### src/rtl/shift_pkg.sv
// shift_pkg: shared FSM state encoding and constants for the sequential right shifter
package shift_pkg;
  typedef enum logic [1:0] {IDLE, BUSY, DONE} state_e;
  localparam int DEF_WIDTH = 32;
  localparam int STEP = 4;
endpackage

### src/rtl/sra_step.sv
// sra_step: one combinational right-shift step with fill insertion; wide step enabled by SHIFT_RIGHT_STEP4_EN
module sra_step import shift_pkg::*; #(
  parameter int WIDTH = DEF_WIDTH
) (
  input  logic [WIDTH-1:0] value_i,
  input  logic             fill_i,
  input  logic             step4_i,
  output logic [WIDTH-1:0] shifted_o
);
`ifdef SHIFT_RIGHT_STEP4_EN
  assign shifted_o = step4_i ? {{STEP{fill_i}}, value_i[WIDTH-1:STEP]} : {fill_i, value_i[WIDTH-1:1]};
`else
  logic unused_step4;
  assign unused_step4 = step4_i;
  assign shifted_o = {fill_i, value_i[WIDTH-1:1]};
`endif
endmodule

### src/rtl/shift_right_seq.sv
// shift_right_seq: multi-cycle logical/arithmetic right shifter with valid/ready handshake; SHIFT_RIGHT_STEP4_EN adds 4-bit steps
module shift_right_seq import shift_pkg::*; #(
  parameter int WIDTH = DEF_WIDTH,
  parameter int SHW = $clog2(WIDTH)
) (
  input  logic             clock,
  input  logic             reset_n,
  input  logic             in_valid,
  output logic             in_ready,
  input  logic [WIDTH-1:0] operand,
  input  logic [SHW-1:0]   shamt,
  input  logic             arith,
  output logic             out_valid,
  input  logic             out_ready,
  output logic [WIDTH-1:0] result
);
  state_e           state_q, state_d;
  logic [WIDTH-1:0] sh_q, sh_d, shifted;
  logic [SHW-1:0]   cnt_q, cnt_d, dec;
  logic             fill_q, fill_d, step4;

`ifdef SHIFT_RIGHT_STEP4_EN
  assign step4 = int'(cnt_q) >= STEP;
`else
  assign step4 = 1'b0;
`endif
  assign dec = step4 ? SHW'(STEP) : SHW'(1);

  sra_step #(.WIDTH(WIDTH)) u_step (
    .value_i  (sh_q),
    .fill_i   (fill_q),
    .step4_i  (step4),
    .shifted_o(shifted)
  );

  assign in_ready  = state_q == IDLE;
  assign out_valid = state_q == DONE;
  assign result    = sh_q;

  // next state: capture in IDLE, step while BUSY, wait for consumer in DONE
  always_comb begin
    state_d = state_q;
    sh_d    = sh_q;
    cnt_d   = cnt_q;
    fill_d  = fill_q;
    case (state_q)
      IDLE: if (in_valid) begin
        sh_d    = operand;
        cnt_d   = shamt;
        fill_d  = arith & operand[WIDTH-1];
        state_d = shamt == '0 ? DONE : BUSY;
      end
      BUSY: begin
        sh_d    = shifted;
        cnt_d   = cnt_q - dec;
        state_d = cnt_q == dec ? DONE : BUSY;
      end
      DONE: state_d = out_ready ? IDLE : DONE;
      default: state_d = IDLE;
    endcase
  end

  // state registers; reset discards any in-flight operation
  always_ff @(posedge clock or negedge reset_n) begin
    if (!reset_n) begin
      state_q <= IDLE;
      sh_q    <= '0;
      cnt_q   <= '0;
      fill_q  <= 1'b0;
    end else begin
      state_q <= state_d;
      sh_q    <= sh_d;
      cnt_q   <= cnt_d;
      fill_q  <= fill_d;
    end
  end
endmodule

### config.mk
export PLATFORM = ihp-sg13g2
export DESIGN_NAME = shift_right_seq
export DESIGN_NICKNAME = d
export VERILOG_FILES = /design/src/rtl/shift_pkg.sv /design/src/rtl/sra_step.sv /design/src/rtl/shift_right_seq.sv
export SDC_FILE = /design/constraint.sdc
export NUM_CORES = 1
export LEC_CHECK = 0
export BUFFER_PORTS_ARGS = -buffer_cell sg13g2_buf_2
export CAP_MARGIN = 5
export CORE_MARGIN = 20
export CORE_UTILIZATION = 48
export DETAILED_ROUTE_END_ITERATION = 7
export GPL_TIMING_DRIVEN = 0
export PLACE_DENSITY = 0.77
export SLEW_MARGIN = 20
export SYNTH_ARGS = -nofsm -noshare
export SYNTH_HDL_FRONTEND = slang
export SYNTH_SLANG_ARGS = --single-unit
### constraint.sdc
create_clock -name clock -period 1 [get_ports clock]
set_clock_uncertainty 0.1 [all_clocks]
set_input_delay 0.2 -clock clock [delete_from_list [all_inputs] [get_ports clock]]
set_output_delay 0.2 -clock clock [all_outputs]
set_load 0.02 [all_outputs]
==> results of run 1 <==
==> logic make-up (layout without fill, tap and decap cells) <==
family,count (synthesis),count (layout),share of synthesized area [%]
DFF,40,40,45.7
muxes,2,2,0.847
and+or+nand+nor,98,98,19.6
AOI/OAI and AO/OA,74,74,22.7
buffers and inverters,22,148,11.1
==> synthesized netlist by cell type <==
cell / n
o21ai_1: 6
nor2_2: 2
nand3_1: 3
a21oi_2: 52
nand2_1: 8
or4_1: 1
a21oi_1: 10
nor2b_1: 2
nor2b_2: 1
dfrbpq_1: 40
and2_1: 32
and3_1: 1
nor4_1: 3
buf_8: 9
buf_2: 1
nand4_1: 3
a21o_1: 1
nand2b_1: 3
mux2_1: 2
buf_16: 4
a22oi_1: 3
and4_1: 1
nor3_1: 1
nor2_1: 37
buf_4: 3
a221oi_1: 2
inv_1: 5
==> per-layer routing <==
metal | up-vias | global-route usage [%] | share of wire [%]
Metal1 | 1093 | - | -
Metal2 | 934 | 18.2 | 52
Metal3 | 31 | 12.2 | 47
Metal4 | 0 | 0.159 | 1.3
Metal5 | - | 0 | 0
==> worst paths after layout <==
path	endpoint	slack, ns
worst max-delay path	result[13]	-0.08
worst max register to register	result[13]	-0.08
max in group asynchronous	result[10]	0.30
worst min-delay path	fill_q	0.05
min in group asynchronous	result[8]	0.19
worst min register to register	fill_q	0.20
==> cell type report <==
cell class              count  area (sq um)  share of cell area [%]
repair buffers            119          1480                    25.1
plain buffers              15           419                    7.11
flip-flops and latches     40          1960                    33.3
multi-input cells         174          1880                    31.8
inverters                   5          27.2                   0.462
clock buffers               9           131                    2.22
==> worst register-to-register path, stage by stage, from the launching register on <==
cell      delay (ns)
dfrbpq_2        0.23
nor2b_2         0.19
buf_16          0.12
buf_16          0.07
buf_16          0.07
and2_1          0.09
a21oi_2         0.03
a21oi_2         0.07
==> repair_timing <==
| item | CTS | global route |
|---|---|---|
| hold buffers | 0 | 0 |
| resized for setup | 68 | 8 |
| setup buffers | 15 | 8 |
| setup endpoints to repair | 42 | 41 |
| pin swaps | 28 | 3 |
==> stage by stage <==
step	cells	util, %
finish	362	69.1
global route	362	69.1
CTS	356	68.6
detailed placement	334	60.1
floorplan	236	-
global placement	311	58.2
==> state kept, by name, indices dropped and copies added, names as in the netlist <==
| register | cells |
|---|---|
| result | 32 |
| cnt_q | 5 |
| state_q | 2 |
| fill_q | 1 |
==> report_power, final <==
group          total (mW)  switching (mW)  internal [mW]
Combinational        5.59            2.45           3.13
Clock               0.690           0.360          0.330
Sequential           3.75           0.398           3.35
==> impl_metrics.ini, run 1 <==
[synthesis]
synth.top_cell.area_share_pct = 45.7
synth-seq-cells = 40
netlist-cell-type-count = 27
syn_inst = 236
syn-num-nets = 278
synth-warning-count = 1
ys_seq_area_share_pct = 45.7
avgSynthCellArea_sq_um = 18.2
synthTopCellsByArea = dfrbpq_1 46%, a21oi_2 18%, and2_1 6.8%, nor2_1 6.3%, buf_8 5.0%
yosysTopAreaCell = dfrbpq_1
syn_area_sq_mm = 0.00428

[detailed_routing]
vias_per_cell = 5.69
drt_iter0_drc = 84
finalWirelength_mm = 9.52
wl_metal3_mm = 4.45
num_vias = 2058
drt_pass1_iterations = 4
routedLengthmetal2_mm = 4.94
wl_per_cell_microns = 26.3
drc = 0
ant_nets = 0
wl_metal4_microns = 124

[placement]
dpl_worst_slack_ns = -0.827
place_area_sq_mm = 0.00513
io_buffers = 75
gp_congestion = 0.529
dp_hpwl_mm = 7.30

[critical_path]
required_ns = 1.01
arrival_ns = 1.09
path_class = flop to flop
r2r-start = state_q[0]
cp.depth = 7
critPathTopFamily = simple AND/OR/NAND/NOR gates
worst-path-buf-inv = 3
cp_cell_sequence = nor2b_2, buf_16, buf_16, buf_16, and2_1, a21oi_2, a21oi_2
endpoint_kind = flop
cpPeakStageDelay_ns = 0.23
ff2ff_path_depth = 7
cpMaxStageDelayCell = dfrbpq_2
crit_top_cell = buf_16
crit_start = state_q[0]
start_kind = flop
crit_fanout = 8

[cts]
clock_latency_ns = 0.23
htree_levels = 3
clkTransAtPathRegs_ns = 0.04
cts_root_buf = buf_4
clock_path_buffers = 2
cts_tree = done
cts_sinks = 40
cts_made_buffers = 9

[global_routing]
overflow = 0
grt_usage_pct = 7.46
grt_pass1_vias = 2265
antenna_found_initial = 0
grt_pass1_wl_mm = 14.7
grt_max_degree = 9

[power]
total_power_mw = 10.0
powerDensity_mw_per_mm2 = 1700
peakVddDrop_uv = 19800
leakagePower_nw = 224

[sta]
slew_headroom_pct = 90.1
post-route-period-util_pct = 108
clock.fmax_mhz = 922
tightest_slew_ns = 0.249
rsz0062_at_grt = yes
fin_crit_ns = 1.08
hold_ws_ns = 0.0544
setup_viol = 34
final_max_slew_viol_count = 0
hold_viol_final = 0
drv_fanout = 0
fin_ws_ns = -0.0844
setup-tns-final_ns = -1.94

[floorplanning]
dieArea_sq_mm = 0.0181
rows = 24
taps = 0
start_util_pct = 50.2
fp.dieW_microns = 134
die_h_microns = 134
core-area_sq_mm = 0.00853
ios = 76

[hold_path]
min_path_cells = 3
hold_class = input port to flop
min_from = arith

[layout]
fin_nets = 406
n_antenna_cell = 0
layout_common_cells = 79 x buf_2, 52 x a21oi_2, 38 x dfrbpq_1
layout_commonest_cell = buf_2
num-fill-cells = 401
drive_above_1_share_pct = 51.1
final_area_sq_mm = 0.00589
area_growth_pct = 37.6

[run_status]
violations = setup timing
outcome = finished, violations left

[job]
drv_cap = 0
No activity file was read; power rests on OpenSTA's default activity.
==> run 2: changes to the inputs <==
- CORE_MARGIN: 20 -> 18
- GPL_ROUTABILITY_DRIVEN: default -> 0
==> run 2 against run 1 <==
The run still ends with setup timing unresolved. Final cell count is 0.55% higher. Via count decreased by 0.63%. Global-route usage up 0.63 points. Total power up 3.2%. Worst setup slack improved by 0.031 ns. Count of clock-buffer cells in the layout unchanged. Critical path depth did not move. Design area up 2.0%. First-iteration DRC count up 70%. Maximum frequency up 3.0%. Critical endpoint is now result[14].
==> impl_metrics.ini, run 2 (synthesized netlist as in run 1, its figures left out) <==
[sta]
tightest_slew_ns = 0.246
slew_headroom_pct = 90.2
fin_ws_ns = -0.0531
setup_viol = 34
hold_viol_final = 0
clock.fmax_mhz = 950
post-route-period-util_pct = 105
final_max_slew_viol_count = 0
rsz0062_at_grt = yes
drv_fanout = 0
hold_ws_ns = 0.0647
fin_crit_ns = 1.05

[run_status]
outcome = finished, violations left
violations = setup timing

[floorplanning]
core-area_sq_mm = 0.00853
ios = 76
dieArea_sq_mm = 0.0170
start_util_pct = 50.2
rows = 24
die_h_microns = 130
fp.dieW_microns = 130
taps = 0

[power]
powerDensity_mw_per_mm2 = 1720
leakagePower_nw = 221
peakVddDrop_uv = 42200
total_power_mw = 10.3

[global_routing]
grtUsagemetal2_pct = 20.7
grt_max_degree = 9
antenna_found_initial = 0
grt_pass1_vias = 2221
overflow = 0
grt.busiest_layer = Metal2
grtUsagemetal3_pct = 12.6
grt_pass1_wl_mm = 15.4
grt_usage_pct = 8.09
globalRoutemetal4Util_pct = 0.110

[layout]
layout_commonest_cell = buf_2
n_antenna_cell = 0
drive_above_1_share_pct = 52.5
layout_common_cells = 77 x buf_2, 58 x a21oi_2, 38 x dfrbpq_1
fin_nets = 408
largest_register_ffs = 32
num-fill-cells = 373
area_growth_pct = 40.4

[placement]
dp_hpwl_mm = 7.42
io_buffers = 75

[critical_path]
required_ns = 1.01
start_kind = flop
endpoint_kind = flop
path_class = flop to flop
arrival_ns = 1.06
crit_fanout = 8

[detailed_routing]
num_vias = 2045
finalWirelength_mm = 9.86
routedLengthmetal2_mm = 5.27
drc = 0
vias_per_cell = 5.62
ant_nets = 0
wl_metal3_mm = 4.41
drt_pass1_iterations = 4
wl_metal4_microns = 173
wl_per_cell_microns = 27.1
drt_iter0_drc = 143

[cts]
cts_root_buf = buf_4
ctsHoldBuffers = 0
cts_made_buffers = 9
clkTransAtPathRegs_ns = 0.04
cts_sinks = 40
clock_path_buffers = 2
htree_levels = 3
clock_latency_ns = 0.22
cts_tree = done

[hold_path]
hold_class = input port to flop

[job]
drv_cap = 0
run 2: cell count changes in the layout (fill, tap and decap cells not counted), sizes merged:
cell,change
buf,+2
run 2: path summary, 6_finish.rpt:
path | startpoint | end | cells after the start | slack (ns)
max | state_q[0] | result[14] | 7 | -0.05
min | arith | fill_q | 3 | 0.06
max reg2reg | state_q[0] | result[14] | 7 | -0.05
min reg2reg | fill_q | fill_q | 2 | 0.20
max in group asynchronous | reset_n | result[12] | 3 | 0.18
min in group asynchronous | reset_n | result[28] | 2 | 0.22
run 2: power breakdown:
group          total [mW]  internal (mW)  switching, mW
combinational        5.89           3.33           2.56
clock               0.698          0.330          0.368
sequential           3.76           3.35          0.410
run 2: worst max-delay path: stages, from the launching register on:
cell and delay (ns):
dfrbpq_2 0.22, nor2b_2 0.15, buf_8 0.12, buf_16 0.08
buf_16 0.07, and2_1 0.10, a21oi_2 0.04, a21oi_2 0.06
run 2: per-stage QoR:
stage               cells  area [sq um]  TNS (ns)  worst slack, ns  utilization [%]
CTS                   359          5930     -2.18          -0.0911             69.5
detailed placement    333          5120    -26.58           -0.817             60.0
global placement      311          4960     -2.44          -0.0599             58.2
global route          364          6010     -2.78           -0.114             70.5
finish                364          6010     -1.08          -0.0531             70.5
floorplan             236          4280         0          0.00521                -
run 2: per-layer routing:
layer,share of wire (%),vias to the layer above
Metal5,0,-
Metal1,-,1093
Metal4,1.8,0
Metal3,45,25
Metal2,53,927
run 2: cell type report:
class | count | area [sq um] | area share (%)
Buffer | 15 | 454 | 7.54
Clock buffer | 9 | 131 | 2.17
Multi-Input combinational cell | 174 | 1910 | 31.7
Timing Repair Buffer | 121 | 1530 | 25.5
Inverter | 5 | 27.2 | 0.452
Sequential cell | 40 | 1960 | 32.6
run 2: timing repair:
| action | in CTS | in global routing |
|---|---|---|
| resized for setup | 75 | 14 |
| endpoints found under the hold margin | 0 | 0 |
| setup endpoints to repair | 42 | 40 |
| pin swaps | 32 | 12 |
| setup buffers | 19 | 8 |
| cloned | 0 | 0 |
==> run 3: changes to the inputs <==
- REMOVE_ABC_BUFFERS: default -> 1
==> run 3 against run 2 <==
The flow still finishes with violations (setup timing). Count of clock-buffer cells in the layout unchanged. Flip-flop and latch count stayed put. Worst hold slack got worse by 0.029 ns. Design area shrank 5.2%. Final cell count is 3.0% lower. Largest cell class is now sequential cells. Utilization shrank 3.7 points. Sequential power hardly changed. First-iteration DRC count decreased by 57%. Non-clock buffer count down 11. Highest routed layer unchanged. Register-to-register slack lost 0.02 ns. Maximum frequency decreased by 1.6%.
==> impl_metrics.ini, run 3 (synthesized netlist as in run 1, its figures left out) <==
[detailed_routing]
num_vias = 2056
wl_per_cell_microns = 27.0
drc = 0
finalWirelength_mm = 9.53
vias_per_cell = 5.82
drt_iter0_drc = 61
ant_nets = 0
drt_pass1_iterations = 4

[global_routing]
overflow = 0
grt_usage_pct = 7.83
antenna_found_initial = 0
grtUsagemetal2_pct = 20.1
grt.busiest_layer = Metal2
grt_pass1_vias = 2173
grt_pass1_wl_mm = 14.7
grtUsagemetal3_pct = 12.2
grt_max_degree = 9
globalRoutemetal4Util_pct = 0

[layout]
fin_util_pct = 66.8
final_area_sq_mm = 0.00570
layout_common_cells = 78 x buf_2, 61 x a21oi_2, 38 x dfrbpq_1
layout_commonest_cell = buf_2
largest_register_ffs = 32
final_cell_count_no_fill = 353
fin_nets = 397
drive_above_1_share_pct = 53.8
area_growth_pct = 33.1
n_antenna_cell = 0

[critical_path]
worstReg2RegEnd = result[31]
start_kind = flop
crit_fanout = 4
r2r_setup_slack_ns = -0.07
required_ns = 1.02
crit_start = state_q[0]
endpoint_kind = flop
arrival_ns = 1.09
ff2ff_path_depth = 6
r2r-start = state_q[0]
path_class = flop to flop

[floorplanning]
die_h_microns = 130
start_util_pct = 50.2
rows = 24
taps = 0
fp.dieW_microns = 130
dieArea_sq_mm = 0.0170
ios = 76
core-area_sq_mm = 0.00853

[sta]
post-route-period-util_pct = 107
setup_viol = 36
tightest_slew_ns = 0.251
hold_viol_final = 0
fin_crit_ns = 1.07
final_max_slew_viol_count = 0
setup-tns-final_ns = -1.07
hold_ws_ns = 0.0356
clock.fmax_mhz = 934
rsz0062_at_grt = yes
slew_headroom_pct = 90.0
fin_ws_ns = -0.0703
drv_fanout = 0

[run_status]
violations = setup timing
outcome = finished, violations left

[job]
drv_cap = 0

[hold_path]
min_path_cells = 3
hold_class = input port to flop
min_from = arith
worstHoldEndpoint = fill_q

[power]
powerDensity_mw_per_mm2 = 1710
total_power_mw = 9.74
peakVddDrop_uv = 18700
leakagePower_nw = 229

[cts]
cts_made_buffers = 9
clkTransAtPathRegs_ns = 0.04
clock_latency_ns = 0.23
cts_sinks = 40
clock_path_buffers = 2
cts_root_buf = buf_4
htree_levels = 3
cts_tree = done

[placement]
dp_hpwl_mm = 6.90
dpl.cell_count = 326
dpl_worst_slack_ns = -0.474
place_area_sq_mm = 0.00475
io_buffers = 75
run 3: cell count changes in the layout (fill, tap and decap cells not counted), sizes merged:
cell / delta
buf: -11
run 3: how the worst max path moves through the flow:
stage / slack (ns) / endpoint
floorplan: -0.67 / result[31]
CTS: -0.05 / result[31]
detailed placement: -0.47 / result[10]
global route: -0.13 / out_valid
finish: -0.07 / result[31]
global placement: -1.12 / result[10]
run 3: layer usage:
metal | part of all wire, % | wire length [microns]
Metal2 | 53 | 5050
Metal3 | 45 | 4290
Metal4 | 2.0 | 189
Metal5 | 0 | 0
run 3: critical path, cell delays in order (launching register included):
cell and delay (ns):
dfrbpq_2 0.20, buf_8 0.08, nor2b_2 0.15, buf_8 0.11, buf_8 0.07, mux2_1 0.15
mux2_1 0.11
run 3: final cells by class:
type                    count  area [sq um]
clock buffers               9           131
fillers                   420          2830
inverters                   5          27.2
multi-input cells         174          1930
flip-flops and latches     40          1960
repair buffers            125          1650
run 3: report_power, final:
part | switching [mW] | internal [mW]
sequential | 0.399 | 3.35
clock | 0.367 | 0.330
combinational | 2.46 | 2.84
run 3: timing repair:
item,CTS,global route
cloned,0,0
setup endpoints to repair,39,39
pin swaps,15,11
setup buffers,15,3
resized for setup,91,11
hold buffers,0,0
